<file path="config.mk">
export PLATFORM = asap7
export DESIGN_NAME = pdm_capture_controller_flat
export DESIGN_NICKNAME = d
export VERILOG_FILES = /design/src/rtl/pdm_capture_controller_if.sv /design/src/rtl/pdm_capture_controller.sv /design/src/flat_wrapper.sv
export SDC_FILE = /design/constraint.sdc
export NUM_CORES = 1
export LEC_CHECK = 0
export ABC_AREA = 1
export BUFFER_PORTS_ARGS = -buffer_cell BUFx2_ASAP7_75t_R
export CAP_MARGIN = 15
export CORE_MARGIN = 2
export CORE_UTILIZATION = 40
export CORNER = TC
export DETAILED_ROUTE_END_ITERATION = 7
export PLACE_DENSITY = 0.66
export SYNTH_ARGS = -nofsm -noshare
export SYNTH_HDL_FRONTEND = slang
export SYNTH_SLANG_ARGS = --single-unit
</file>
<file path="constraint.sdc">
# times in ps, capacitances in fF
create_clock -name clock -period 690 [get_ports clock]
set_input_delay 69 -clock clock [delete_from_list [all_inputs] [get_ports clock]]
set_output_delay 69 -clock clock [all_outputs]
set_load 2 [all_outputs]
</file>
<file path="src/rtl/pdm_capture_controller_if.sv">
// Handshake and pin bundle between the PDM capture controller and its surroundings.
// The slave modport is the controller side; the master modport is the mic/consumer side.
interface pdm_capture_controller_if #(
  parameter int unsigned WORD_LENGTH = 16
);
  logic                   start;
  logic                   stop;
  logic                   micData;
  logic                   micClock;
  logic                   LRSEL;
  logic [WORD_LENGTH-1:0] sampleOut;
  logic                   sampleValid;
  logic                   sampleReady;
  logic                   overrun;
  logic                   busy;

  modport master (
    output start, stop, micData, sampleReady,
    input  micClock, LRSEL, sampleOut, sampleValid, overrun, busy
  );

  modport slave (
    input  start, stop, micData, sampleReady,
    output micClock, LRSEL, sampleOut, sampleValid, overrun, busy
  );
endinterface

</file>
<file path="src/rtl/pdm_capture_controller.sv">
// PDM microphone capture sequencer: bit-clock generation, warm-up discard, word packing
// and a one-entry valid/ready holding register with sticky overrun.
module pdm_capture_controller #(
  parameter int unsigned WORD_LENGTH        = 16,
  parameter int unsigned SYSTEM_FREQUENCY   = 100000000,
  parameter int unsigned SAMPLING_FREQUENCY = 1000000,
  parameter int unsigned WARMUP_BITS        = 4
) (
  input  logic                     clock,
  input  logic                     reset,
  pdm_capture_controller_if.slave  bus
);

  localparam int unsigned HALF      = SYSTEM_FREQUENCY / (2 * SAMPLING_FREQUENCY);
  localparam int unsigned DIV_W     = (HALF > 1) ? $clog2(HALF) : 1;
  localparam int unsigned BIT_W     = (WORD_LENGTH > 1) ? $clog2(WORD_LENGTH) : 1;
  localparam int unsigned WARM_W    = (WARMUP_BITS > 1) ? $clog2(WARMUP_BITS) : 1;
  localparam int unsigned WARM_LAST = (WARMUP_BITS > 0) ? WARMUP_BITS - 1 : 0;

  typedef enum logic [1:0] {
    ST_IDLE    = 2'd0,
    ST_WARMUP  = 2'd1,
    ST_CAPTURE = 2'd2
  } state_t;

  state_t                 r_state;
  state_t                 w_state_nxt;
  logic [DIV_W-1:0]       r_div;
  logic                   r_mic_clk;
  logic [BIT_W-1:0]       r_bit_cnt;
  logic [WARM_W-1:0]      r_warm_cnt;
  logic [WORD_LENGTH-1:0] r_shift;
  logic [WORD_LENGTH-1:0] r_sample;
  logic                   r_valid;
  logic                   r_overrun;
  logic                   r_busy;

  logic                   w_div_end;
  logic                   w_cap_event;
  logic                   w_word_done;
  logic                   w_start_ok;
  logic [WORD_LENGTH-1:0] w_word;

  // The completing bit is always the top one, so the finished word is the shift
  // register with the live micData spliced in.
  assign w_word = {bus.micData, r_shift[WORD_LENGTH-2:0]};

  always_ff @(posedge clock or posedge reset) begin
    if (reset) begin
      r_state <= ST_IDLE;
    end else begin
      r_state <= w_state_nxt;
    end
  end

  always_comb begin
    w_state_nxt = r_state;
    w_div_end   = (r_div == DIV_W'(HALF - 1));
    w_cap_event = (r_state != ST_IDLE) && r_mic_clk && w_div_end;
    w_word_done = (r_state == ST_CAPTURE) && w_cap_event &&
                  (r_bit_cnt == BIT_W'(WORD_LENGTH - 1));
    w_start_ok  = (r_state == ST_IDLE) && bus.start && !bus.stop;

    case (r_state)
      ST_IDLE: begin
        if (w_start_ok) begin
          w_state_nxt = (WARMUP_BITS == 0) ? ST_CAPTURE : ST_WARMUP;
        end
      end
      ST_WARMUP: begin
        if (bus.stop) begin
          w_state_nxt = ST_IDLE;
        end else if (w_cap_event && (r_warm_cnt == WARM_W'(WARM_LAST))) begin
          w_state_nxt = ST_CAPTURE;
        end
      end
      ST_CAPTURE: begin
        if (bus.stop) begin
          w_state_nxt = ST_IDLE;
        end
      end
      default: w_state_nxt = ST_IDLE;
    endcase
  end

  always_ff @(posedge clock or posedge reset) begin
    if (reset) begin
      r_div      <= '0;
      r_mic_clk  <= 1'b0;
      r_bit_cnt  <= '0;
      r_warm_cnt <= '0;
      r_shift    <= '0;
      r_sample   <= '0;
      r_valid    <= 1'b0;
      r_overrun  <= 1'b0;
      r_busy     <= 1'b0;
    end else begin
      // Bit clock only runs inside a session; leaving one forces it low at once.
      if ((r_state == ST_IDLE) || (w_state_nxt == ST_IDLE)) begin
        r_div     <= '0;
        r_mic_clk <= 1'b0;
      end else if (w_div_end) begin
        r_div     <= '0;
        r_mic_clk <= ~r_mic_clk;
      end else begin
        r_div <= r_div + DIV_W'(1);
      end

      if ((r_state == ST_WARMUP) && w_cap_event) begin
        r_warm_cnt <= r_warm_cnt + WARM_W'(1);
      end
      if (w_state_nxt != ST_WARMUP) begin
        r_warm_cnt <= '0;
      end

      if ((r_state == ST_CAPTURE) && w_cap_event) begin
        r_shift[r_bit_cnt] <= bus.micData;
        r_bit_cnt          <= w_word_done ? '0 : r_bit_cnt + BIT_W'(1);
      end
      if (w_state_nxt == ST_IDLE) begin
        r_bit_cnt <= '0;
        r_shift   <= '0;
      end

      // Holding register: a finished word may replace one being consumed this edge.
      if (w_word_done) begin
        if (!r_valid || bus.sampleReady) begin
          r_sample <= w_word;
          r_valid  <= 1'b1;
        end else begin
          r_overrun <= 1'b1;
        end
      end else if (r_valid && bus.sampleReady) begin
        r_valid <= 1'b0;
      end

      if (w_start_ok) begin
        r_overrun <= 1'b0;
      end

      r_busy <= (w_state_nxt != ST_IDLE);
    end
  end

  assign bus.micClock    = r_mic_clk;
  assign bus.LRSEL       = 1'b0;
  assign bus.sampleOut   = r_sample;
  assign bus.sampleValid = r_valid;
  assign bus.overrun     = r_overrun;
  assign bus.busy        = r_busy;

endmodule

</file>
<file path="src/flat_wrapper.sv">
// flat-port wrapper written by rule: the top's interface ports become plain ports
module pdm_capture_controller_flat 
#(
  parameter int unsigned WORD_LENGTH        = 16,
  parameter int unsigned SYSTEM_FREQUENCY   = 100000000,
  parameter int unsigned SAMPLING_FREQUENCY = 1000000,
  parameter int unsigned WARMUP_BITS        = 4
)
  (clock, reset, bus_start, bus_stop, bus_micData, bus_sampleReady, bus_micClock, bus_LRSEL, bus_sampleOut, bus_sampleValid, bus_overrun, bus_busy);
  pdm_capture_controller_if #(.WORD_LENGTH(WORD_LENGTH)) bus_i ();
  input  logic clock;
  input  logic reset;
  input wire logic [$bits(bus_i.start)-1:0] bus_start;
  input wire logic [$bits(bus_i.stop)-1:0] bus_stop;
  input wire logic [$bits(bus_i.micData)-1:0] bus_micData;
  input wire logic [$bits(bus_i.sampleReady)-1:0] bus_sampleReady;
  output wire logic [$bits(bus_i.micClock)-1:0] bus_micClock;
  output wire logic [$bits(bus_i.LRSEL)-1:0] bus_LRSEL;
  output wire logic [$bits(bus_i.sampleOut)-1:0] bus_sampleOut;
  output wire logic [$bits(bus_i.sampleValid)-1:0] bus_sampleValid;
  output wire logic [$bits(bus_i.overrun)-1:0] bus_overrun;
  output wire logic [$bits(bus_i.busy)-1:0] bus_busy;
  assign bus_i.start = bus_start;
  assign bus_i.stop = bus_stop;
  assign bus_i.micData = bus_micData;
  assign bus_i.sampleReady = bus_sampleReady;
  assign bus_micClock = bus_i.micClock;
  assign bus_LRSEL = bus_i.LRSEL;
  assign bus_sampleOut = bus_i.sampleOut;
  assign bus_sampleValid = bus_i.sampleValid;
  assign bus_overrun = bus_i.overrun;
  assign bus_busy = bus_i.busy;
  pdm_capture_controller #(.WORD_LENGTH(WORD_LENGTH), .SYSTEM_FREQUENCY(SYSTEM_FREQUENCY), .SAMPLING_FREQUENCY(SAMPLING_FREQUENCY), .WARMUP_BITS(WARMUP_BITS)) u_core (.clock(clock), .reset(reset), .bus(bus_i));
endmodule
</file>
* Yosys cells after proc, flatten, opt, wreduce, memory -nomap -nowiden
Index checks and enable logic that the tools add are counted.
** Cells by class
- Reduce and logical (&&, ||, !) cells :: 26
- Multiplexer cells :: 25
- Bitwise logic cells :: 1
- Equality and inequality tests :: 8
- Magnitude comparators :: 2
- Add/subtract/negate cells :: 3
** Operators by type and width (count)
- $mux W16 :: 2
- $bwmux W16 :: 1
- $reduce_bool A2 Y1 :: 7
- $mux W2 :: 6
- $mux W4 :: 3
- $mux W6 :: 2
- $logic_and A1 B1 Y1 :: 10
- $mux W1 :: 9
- $add A6 B1 Y6 const B :: 1
- $eq A6 B6 Y1 const B :: 1
- $pmux W2 S3 :: 1
- $reduce_and A2 Y1 :: 3
- $lt A4 B5 Y1 const B :: 1
- $add A4 B1 Y4 const B :: 1
- $demux W1 S4 :: 1
- $eq A2 B2 Y1 const B :: 2
- $eq A4 B4 Y1 const B :: 1
- $ge A4 B1 Y1 const B :: 1
- $logic_not A2 Y1 :: 2
- $ne A2 B1 Y1 const B :: 2
- $add A2 B1 Y2 const B :: 1
- $eq A2 B1 Y1 const B :: 1
- $logic_not A1 Y1 :: 2
- $logic_or A1 B1 Y1 :: 2
- 2 further kinds :: 2
** Storage, ports and cells
- Input bits :: 6
- Logic and storage cells :: 75
- Register bits :: 50
- Output and inout bits :: 21

* Logic depth before layout (Yosys ltp)
Gate-level depths: netlist of run 1.
- Word-level depth :: 10
- Gate-level depth with buffers :: 9
- Mapped depth without buffers :: 8

* Worst setup path after synthesis of run 1
No wires, ideal clock.
- Kind :: register -> register
- Start point :: register u_core.r_bit_cnt[0]
- End point :: register u_core.r_sample[0] (netlist: u_core.bus.sampleOut[0])
- Setup slack :: 390.3 ps
- Cell stages (with the launch flop) :: 8
- Data required time :: 663.1 ps
- Library setup time :: 26.9 ps
- Buffers on the path :: 2
- Arrival :: 272.8 ps
- Period minus slack after synthesis :: 299.7 ps
- Cell sequence :: DFFASRHQNx1 > NOR2x1 > AND2x2 > NAND3x2 > OR2x2 > BUFx3 > BUFx3 > OAI21x1
** Between the ends
- Word-level cells in the longest chain between the ends :: 3
** Ends and longest elaborated chain
- from (decl) :: line pdm_capture_controller.sv:30 : logic [BIT_W-1:0] r_bit_cnt;
- from (signal assigned) :: line pdm_capture_controller.sv:118 : r_bit_cnt <= w_word_done ? '0 : r_bit_cnt + BIT_W'(1);
- $eq A4 B4 Y1 :: line pdm_capture_controller.sv:61 : (r_bit_cnt == BIT_W'(WORD_LENGTH - 1));
- $logic_and A1 B1 Y1 :: line pdm_capture_controller.sv:60 : w_word_done = (r_state == ST_CAPTURE) && w_cap_event &&
- $reduce_and A2 Y1 (no line)
- to (signal assigned) :: line pdm_capture_controller.sv:128 : r_sample <= w_word;
- to (decl) :: line pdm_capture_controller.sv:33 : logic [WORD_LENGTH-1:0] r_sample;
Every way passes these cells.
A chain may end at the register's enable or synchronous reset.

* Worst setup path after layout of run 1
- Start point :: register u_core.r_div[1]
- End point :: register u_core.r_sample[9] (netlist: u_core.bus.sampleOut[9])
** Between the ends
- Word-level cells in the longest chain between the ends :: 5
** Ends and longest elaborated chain
- from (decl) :: line pdm_capture_controller.sv:28 : logic [DIV_W-1:0] r_div;
- from (signal assigned) :: line pdm_capture_controller.sv:106 : r_div <= r_div + DIV_W'(1);
- $eq A6 B6 Y1 :: line pdm_capture_controller.sv:58 : w_div_end = (r_div == DIV_W'(HALF - 1));
- $logic_and A1 B1 Y1 :: line pdm_capture_controller.sv:59 : w_cap_event = (r_state != ST_IDLE) && r_mic_clk && w_div_end;
- $logic_and A1 B1 Y1 (2 in a row) :: line pdm_capture_controller.sv:60
- $reduce_and A2 Y1 (no line)
Every way passes these cells.

==> impl_table.tex, run 1 <==
\begin{tabular}{lr}
\hline
Metric & Value \\
\hline
\multicolumn{2}{l}{\textbf{CTS}} \\
Clock tree from TritonCTS & built \\
\# Post-CTS Setup Buffers & 0 \\
Clock latency at the later pin of the worst-skew pair & between 50 and 60 ps \\
Number of buffers between clock root and the deepest sink & 2 \\
Post-cts repair resize count & 0 \\
Clk slew on worst S/H paths & just over 40 ps \\
Sinks on the clock net & a little under 50 \\
Hold-fix buffers at CTS & 0 \\
Clock Tree Root & BUFx2 \\
Maximum level of the CTS H-tree & 2 \\
Total clock buffers created by CTS & 5 \\
\multicolumn{2}{l}{\textbf{Routing}} \\
Number of vias after detailed routing & roughly 2500 \\
Routed length on M3 & $\sim$310 um \\
Total wire length after detailed routing & approximately 650 um \\
Antenna Violating Nets Remaining & 0 \\
First-pass iteration count of the detailed router & 3 \\
DR DRC count & 0 \\
Routed length on M4 & 34 um \\
M2 Wirelength & around 290 um \\
Detailed-route vias per instance & between 5 and 6 \\
Final routed wire length divided by cell count & between 1 and 1.5 um \\
Initial drt markers & 55 \\
\multicolumn{2}{l}{\textbf{Synthesis}} \\
Largest family of logic cells by synthesized area & simple AND/OR/NAND/NOR gates \\
Flop and latch count out of synthesis & slightly below 50 \\
Share of synthesized cell area in and, or, nand and nor gates & 24.7\% \\
Seq/Total Area, Yosys & 43.8\% \\
Cell Area, Synth & 42.4 sq um \\
Async S/R FF share, synth & 100\% \\
Number of different library cells in the post-synthesis netlist & 27 \\
Adder-Cell Fraction of Synth Area & 0\% \\
Post-synthesis compound-gate area fraction & between 10\% and 20\% \\
Dominant register cell in the synthesized netlist & DFFASRHQNx1 \\
Mean cell area of the mapped netlist & approximately 0.14 sq um \\
Synthesized-area fraction occupied by xor and xnor cells & under 10\% \\
Syn Inst Count & a little under 300 \\
Number of warnings issued by yosys & 1 \\
\multicolumn{2}{l}{\textbf{Setup path}} \\
Register-to-Register Path Depth & 7 \\
Worst path cell trace & INVx4 > NOR2x2 > NAND3x2 > NOR2x1 > NAND3x2 > OR2x2 > OAI21x1 \\
Arr. time, crit path & 389 ps \\
Crit path max-delay cell type & DFFASRHQNx1 \\
Most common cell on crit path & NAND3x2 \\
Type of element launching the critical path & register \\
Worst Path Class, Setup & reg -> reg \\
Setup slack on the worst flop-to-flop path & about 350 ps \\
Endpoint of the worst-slack reg-to-reg timing path & u\_core.bus.sampleOut[9] \\
Critical path endpoint category & register \\
Reg-to-Reg Start & u\_core.r\_div[1] \\
Largest fanout on the critical path & 19 \\
Cell class contributing the biggest share of worst-path delay & simple AND/OR/NAND/NOR gates \\
Buffering stage count on the worst path with inverters included & 1 \\
Data required time at the worst endpoint & $\sim$740 ps \\
Crit path largest cell delay & 89 ps \\
\multicolumn{2}{l}{\textbf{Min path}} \\
Hold Crit Class & reg -> reg \\
Hold path startpoint & u\_core.r\_shift[5] \\
Hold Crit Endpoint & u\_core.bus.sampleOut[5] \\
Number of instances on the worst hold path & 1 \\
\multicolumn{2}{l}{\textbf{Placed design}} \\
Buffers added on ports & 25 \\
Final weighted congestion of routability-driven global placement & $\sim$0.55 \\
Instance count after placement with tap cells included & about 430 \\
HPWL after detailed placement & a little over 500 um \\
\multicolumn{2}{l}{\textbf{Floorplanning}} \\
Core footprint & $\sim$100 sq um \\
Vert. Die Dim & between 10 and 15 um \\
Die boundary width & 14.3 um \\
Overall die area & between 200 and 250 sq um \\
Starting utilization of the core area & a little over 40\% \\
Core Rows & 37 \\
Count of pins on the block boundary & 27 \\
\multicolumn{2}{l}{\textbf{Job}} \\
Max-capacitance violation count & 0 \\
\multicolumn{2}{l}{\textbf{Layout}} \\
Antenna fix cells & 0 \\
Layout cell share with drive strength beyond 1 & 15.5\% \\
Count of placed standard cells in the final layout, fillers left out & approximately 440 \\
Final layout net count & 373 \\
Commonest non-fill, non-tap cell in the layout & INVx1 \\
Area added between synthesis and finish & 13.8\% \\
Commonest non-fill, non-tap cells in the layout & INVx1, OAI21x1, DFFASRHQNx1, TIEHIx1, BUFx2 \\
\multicolumn{2}{l}{\textbf{Timing}} \\
Clk\_skew & between 6 and 7 ps \\
Highest attainable clock frequency & between 2000 and 3000 MHz \\
Worst-case hold slack & $\sim$48 ps \\
Final period utilization & about half \\
Headroom to the max-slew limit & between 30\% and 40\% \\
Pin slew with the least headroom to its limit & 221 ps \\
Number of endpoints failing setup at the final stage & 0 \\
Min Tclk post-route & approximately 340 ps \\
Setup tns final & 0 ps \\
Total count of hold-check failures in the final report & 0 \\
Number of pins with negative max-slew slack in the final report & 0 \\
Setup repair after global routing missed its margin & false \\
\multicolumn{2}{l}{\textbf{GRT}} \\
Maximum number of pins on one net before global-route repair & 50 \\
Overflow after GRT & 0 \\
Global-route wire length before repair & between 1 and 1.5 mm \\
Via count of the first global-routing pass & $\sim$2300 \\
Global Route Usage Sum & between 4 and 5\% \\
\multicolumn{2}{l}{\textbf{Power and ir drop}} \\
Leakage power figure & 0.0283 uW \\
Power density normalized to cell area & 2290 nW/um\^{}2 \\
Total Power & 111 uW \\
Worst VDD drop & $\sim$0.0012 V \\
\multicolumn{2}{l}{\textbf{Run status}} \\
Status & complete, no violations \\
\hline
\end{tabular}
cell type report:
class,instances,area (sq um)
fill,546,53.7
inverter,69,3.15
tap,74,2.16
tie,50,2.19
multi-input combinational,167,19.7
timing repair buffer,25,1.82
sequential,49,18.6
clock buffer,7,0.612
state kept, by name (all words and copies together) (netlist names):
signal	cells
u_core.r_warm_cnt	2
u_core.r_shift	15
u_core.bus.sampleValid	1
u_core.bus.busy	1
u_core.bus.sampleOut	16
u_core.r_div	6
u_core.r_bit_cnt	4
u_core.bus.overrun	1
u_core.r_state	2
u_core.bus.micClock	1
layer usage:
metal,GRT usage [%],share of wire [%]
M2,9.93,45
M3,7.55,48
M4,1.44,5.2
M5,1.01,1.8
M6,0,0
M7,0,0
metrics by stage:
stage | area [sq um] | utilization [%] | setup WS (ps)
floorplan | 44.5 | - | 390
global placement | 47.6 | 46.7 | 368
detailed placement | 47.6 | 46.7 | 365
CTS | 48.2 | 47.3 | 353
global route | 48.2 | 47.3 | 341
finish | 48.2 | 47.3 | 352
how the worst max path moves through the flow:
stage,from,to,depth (start not counted)
5_1_grt,u_core.r_div[1],u_core.bus.sampleOut[12],7
3_3_place_gp,u_core.r_div[1],u_core.bus.sampleOut[13],7
4_1_cts,u_core.r_div[1],u_core.bus.sampleOut[9],7
3_5_place_dp,u_core.r_div[1],u_core.bus.sampleOut[9],7
6_report,u_core.r_div[1],u_core.bus.sampleOut[9],7
2_1_floorplan,u_core.r_bit_cnt[0],u_core.bus.sampleOut[0],7
report_power, final:
part,internal [uW],switching (uW)
combinational,4.42,13.1
sequential,54.0,0.998
clock,13.7,24.3
cells in the mapped netlist, types with 4 or more instances:
| cell type | count | share of area [%] |
|---|---|---|
| NAND2x1 | 18 | 3.7 |
| INVx1 | 63 | 6.5 |
| BUFx2 | 6 | 1.0 |
| NOR2x1 | 26 | 5.4 |
| AOI21x1 | 17 | 4.7 |
| NOR3x1 | 8 | 3.0 |
| NAND3x1 | 18 | 6.8 |
| OAI21x1 | 52 | 14 |
| INVx2 | 5 | 0.69 |
| DFFASRHQNx1 | 49 | 44 |
| XOR2x2 | 5 | 1.9 |
| AND2x2 | 4 | 0.83 |
cell families after synthesis:
group                     Yosys count
and+or+nand+nor                    89
buffers and inverters              78
AOI/OAI and AO/OA                  73
DFF                                49
xor gates and xnor gates            5
other                               2
Note: power is estimated with default switching activity, not from simulation.
==> run 2: changes to the inputs <==
==> constraint.sdc (replaced) <==
# times in ps, capacitances in fF
create_clock -name clock -period 319 [get_ports clock]
set_input_delay 31.9 -clock clock [delete_from_list [all_inputs] [get_ports clock]]
set_output_delay 31.9 -clock clock [all_outputs]
set_load 2 [all_outputs]
==> run 2 against run 1 <==
Register-to-register slack worse by 340 ps; global-route usage is essentially flat; via count is 1.3% higher; clock power grew 130%; cell area grew 1.5%; cell count rose by 1.6%; highest routed layer unchanged.
==> impl_table.tex, run 2 (synthesis results as in run 1) <==
\begin{tabular}{lr}
\hline
Metric & Value \\
\hline
\multicolumn{2}{l}{\textbf{Run status}} \\
Status & complete, no violations (unchanged) \\
\multicolumn{2}{l}{\textbf{CTS}} \\
Hold-fix buffers at CTS & 0 (unchanged) \\
Clock latency at the later pin of the worst-skew pair & 58 ps (was 57 ps) \\
Total clock buffers created by CTS & 5 (unchanged) \\
Clock Tree Root & BUFx2 (unchanged) \\
Clock tree from TritonCTS & built (unchanged) \\
Number of buffers between clock root and the deepest sink & 2 (unchanged) \\
Maximum level of the CTS H-tree & 2 (unchanged) \\
\# Post-CTS Setup Buffers & 0 (unchanged) \\
Post-cts repair resize count & 0 (unchanged) \\
Sinks on the clock net & 49 (unchanged) \\
Clk slew on worst S/H paths & 45 ps (was 42 ps) \\
\multicolumn{2}{l}{\textbf{Placed design}} \\
Final weighted congestion of routability-driven global placement & 0.547 (about the same) \\
Instance count after placement with tap cells included & 440 (was 434) \\
HPWL after detailed placement & 521 um (was 512 um) \\
Worst slack at placement & 17.3 ps (was 365 ps) \\
Buffers added on ports & 25 (unchanged) \\
\multicolumn{2}{l}{\textbf{Timing}} \\
Highest attainable clock frequency & 3280 MHz (was 2960 MHz) \\
Pin slew with the least headroom to its limit & 221 ps (about the same) \\
Clk\_skew & 6.14 ps (was 6.64 ps) \\
Total count of hold-check failures in the final report & 0 (unchanged) \\
Number of endpoints failing setup at the final stage & 0 (unchanged) \\
Setup tns final & 0 ps (unchanged) \\
Headroom to the max-slew limit & 31.1\% (was 31.0\%) \\
Number of pins with negative max-slew slack in the final report & 0 (unchanged) \\
Min Tclk post-route & 305 ps (was 338 ps) \\
Final period utilization & 95.5\% (was 49.0\%) \\
Setup repair after global routing missed its margin & false (unchanged) \\
Setup slack of the critical path after layout & 14.3 ps (was 352 ps) \\
\multicolumn{2}{l}{\textbf{Floorplanning}} \\
Die boundary width & 14.3 um (unchanged) \\
Overall die area & 204 sq um (unchanged) \\
Vert. Die Dim & 14.3 um (unchanged) \\
Starting utilization of the core area & 41.6\% (unchanged) \\
Count of pins on the block boundary & 27 (unchanged) \\
Core Rows & 37 (unchanged) \\
Core footprint & 102 sq um (unchanged) \\
\multicolumn{2}{l}{\textbf{Setup path}} \\
Register-to-Register Path Depth & 7 (unchanged) \\
Type of element launching the critical path & register (unchanged) \\
Endpoint of the worst-slack reg-to-reg timing path & u\_core.r\_shift[2] (was u\_core.bus.sampleOut[9]) \\
Worst Path Class, Setup & reg -> reg (unchanged) \\
End of the critical path & u\_core.r\_shift[2] (was u\_core.bus.sampleOut[9]) \\
Largest fanout on the critical path & 9 (was 19) \\
Data required time at the worst endpoint & 358 ps (was 741 ps) \\
Crit path max-delay cell type & DFFASRHQNx1 (unchanged) \\
Worst path cell trace & INVx4 > NOR2x2 > NAND3x2 > NOR3x1 > NAND2x1 > OAI21x1 > AOI21x1 (was INVx4 > NOR2x2 > NAND3x2 > NOR2x1 > NAND3x2 > OR2x2 > OAI21x1) \\
Critical path endpoint category & register (unchanged) \\
Arr. time, crit path & 343 ps (was 389 ps) \\
Worst Setup SP & u\_core.r\_div[1] (unchanged) \\
Reg-to-Reg Start & u\_core.r\_div[1] (unchanged) \\
Setup slack on the worst flop-to-flop path & 14 ps (was 352 ps) \\
Crit path largest cell delay & 89 ps (about the same) \\
\multicolumn{2}{l}{\textbf{Power and ir drop}} \\
Leakage power figure & 0.0298 uW (was 0.0283 uW) \\
Cell internal power dissipation & 157 uW (was 72.1 uW) \\
NetSw & 89.6 uW (was 38.4 uW) \\
Sequential group share of total power & 48.2\% (was 49.8\%) \\
Switching part of the total & 36.3\% (was 34.7\%) \\
Worst VDD drop & 0.00194 V (was 0.00120 V) \\
Total Power & 247 uW (was 111 uW) \\
Part of the total power dissipated in combinational logic & 16.1\% (was 15.9\%) \\
Power density normalized to cell area & 5040 nW/um\^{}2 (was 2290 nW/um\^{}2) \\
Part of the total power dissipated in the clock network & 35.7\% (was 34.3\%) \\
\multicolumn{2}{l}{\textbf{Layout}} \\
Commonest non-fill, non-tap cell in the layout & INVx1 (unchanged) \\
Area added between synthesis and finish & 15.5\% (was 13.8\%) \\
Max reg flops & 16 (unchanged) \\
Area of the multi-input gates & 19.7 sq um (unchanged) \\
Count of placed standard cells in the final layout, fillers left out & 448 (was 441) \\
Area used by sequential logic in the layout & 18.6 sq um (unchanged) \\
Layout cell share with drive strength beyond 1 & 17.1\% (was 15.5\%) \\
Final layout net count & 379 (was 373) \\
Commonest non-fill, non-tap cells in the layout & INVx1, OAI21x1, DFFASRHQNx1, TIEHIx1, BUFx2 (unchanged) \\
Fill cell instance count of the final layout & 569 (was 546) \\
Antenna fix cells & 0 (unchanged) \\
\multicolumn{2}{l}{\textbf{Routing}} \\
M2 Wirelength & 286 um (was 292 um) \\
Number of vias after detailed routing & 2522 (was 2489) \\
Final routed wire length divided by cell count & 1.49 um (was 1.48 um) \\
Initial drt markers & 56 (was 55) \\
DR DRC count & 0 (unchanged) \\
Antenna Violating Nets Remaining & 0 (unchanged) \\
Routed length on M4 & 45 um (was 34 um) \\
First-pass iteration count of the detailed router & 4 (was 3) \\
Total wire length after detailed routing & 666 um (was 651 um) \\
Detailed-route vias per instance & 5.63 (was 5.64) \\
Routed length on M3 & 320 um (was 312 um) \\
\multicolumn{2}{l}{\textbf{GRT}} \\
Global Route Usage Sum & 4.08\% (about the same) \\
Maximum number of pins on one net before global-route repair & 50 (unchanged) \\
Via count of the first global-routing pass & 2354 (was 2291) \\
Global-route wire length before repair & 1.12 mm (about the same) \\
Overflow after GRT & 0 (unchanged) \\
\multicolumn{2}{l}{\textbf{Min path}} \\
Hold Crit Class & in -> reg (was reg -> reg) \\
\multicolumn{2}{l}{\textbf{Job}} \\
Max-capacitance violation count & 0 (unchanged) \\
\hline
\end{tabular}
==> run 2: cell count changes in the layout (fill, tap and decap cells not counted), sizes merged <==
cell  previous run  this run
BUF             32        37
INV             69        71
==> run 2: worst min path at each step <==
stage | cells after the start | to | slack (ps) | start
floorplan | 1 | u_core.bus.sampleOut[0] | 55 | u_core.r_shift[0]
global placement | 1 | u_core.bus.sampleOut[6] | 56 | u_core.r_shift[6]
detailed placement | 1 | u_core.bus.sampleOut[10] | 56 | u_core.r_shift[10]
CTS | 3 | u_core.bus.overrun | 6 | bus_start
global route | 3 | u_core.bus.overrun | 3 | bus_start
finish | 3 | u_core.bus.overrun | 8 | bus_start
==> run 2: metrics by stage <==
| step | cell area, sq um | hold slack, ps | utilization, % |
|---|---|---|---|
| finish | 48.9 | 7.99 | 48.0 |
| global route | 48.9 | 3.11 | 48.0 |
| CTS | 48.9 | 6.13 | 48.0 |
| detailed placement | 48.2 | 55.9 | 47.3 |
| global placement | 48.2 | 55.6 | 47.3 |
| floorplan | 44.5 | 54.8 | - |
==> run 2: power groups by stage <==
| stage | combinational (uW) | clock [uW] | sequential (uW) |
|---|---|---|---|
| after CTS | 40.2 | 91.3 | 119 |
| after global placement | 39.9 | 0 | 123 |
| after global routing | 42.6 | 96.5 | 119 |
| after floorplan | 33.0 | 0 | 123 |
| final | 39.7 | 88.1 | 119 |
| after detailed placement | 40.2 | 0 | 123 |
==> run 2: layer usage <==
metal | up-vias | global-route usage [%] | part of all wire (%)
M7 | - | 0 | 0
M5 | 0 | 1.07 | 2.0
M4 | 19 | 1.50 | 6.8
M2 | 1390 | 9.51 | 43
M1 | 1018 | - | -
M3 | 95 | 7.82 | 48
M6 | 0 | 0 | 0
==> run 2: worst max-delay path: cells and delay by family, from the launching register on <==
| kind | cells | cell delay [ps] |
|---|---|---|
| compound gates | 2 | 32 |
| buf+inv | 1 | 17 |
| simple gates | 4 | 144 |
| flops | 1 | 89 |
==> run 2: cell type report <==
type / instances / area share, %
Inverter: 69 / 6.43
Timing Repair Buffer: 31 / 5.03
Clock buffer: 6 / 1.10
Tie cell: 50 / 4.47
Clock inverter: 2 / 0.328
Sequential cell: 49 / 38.0
Tap cell: 74 / 4.41
Multi-Input combinational cell: 167 / 40.3
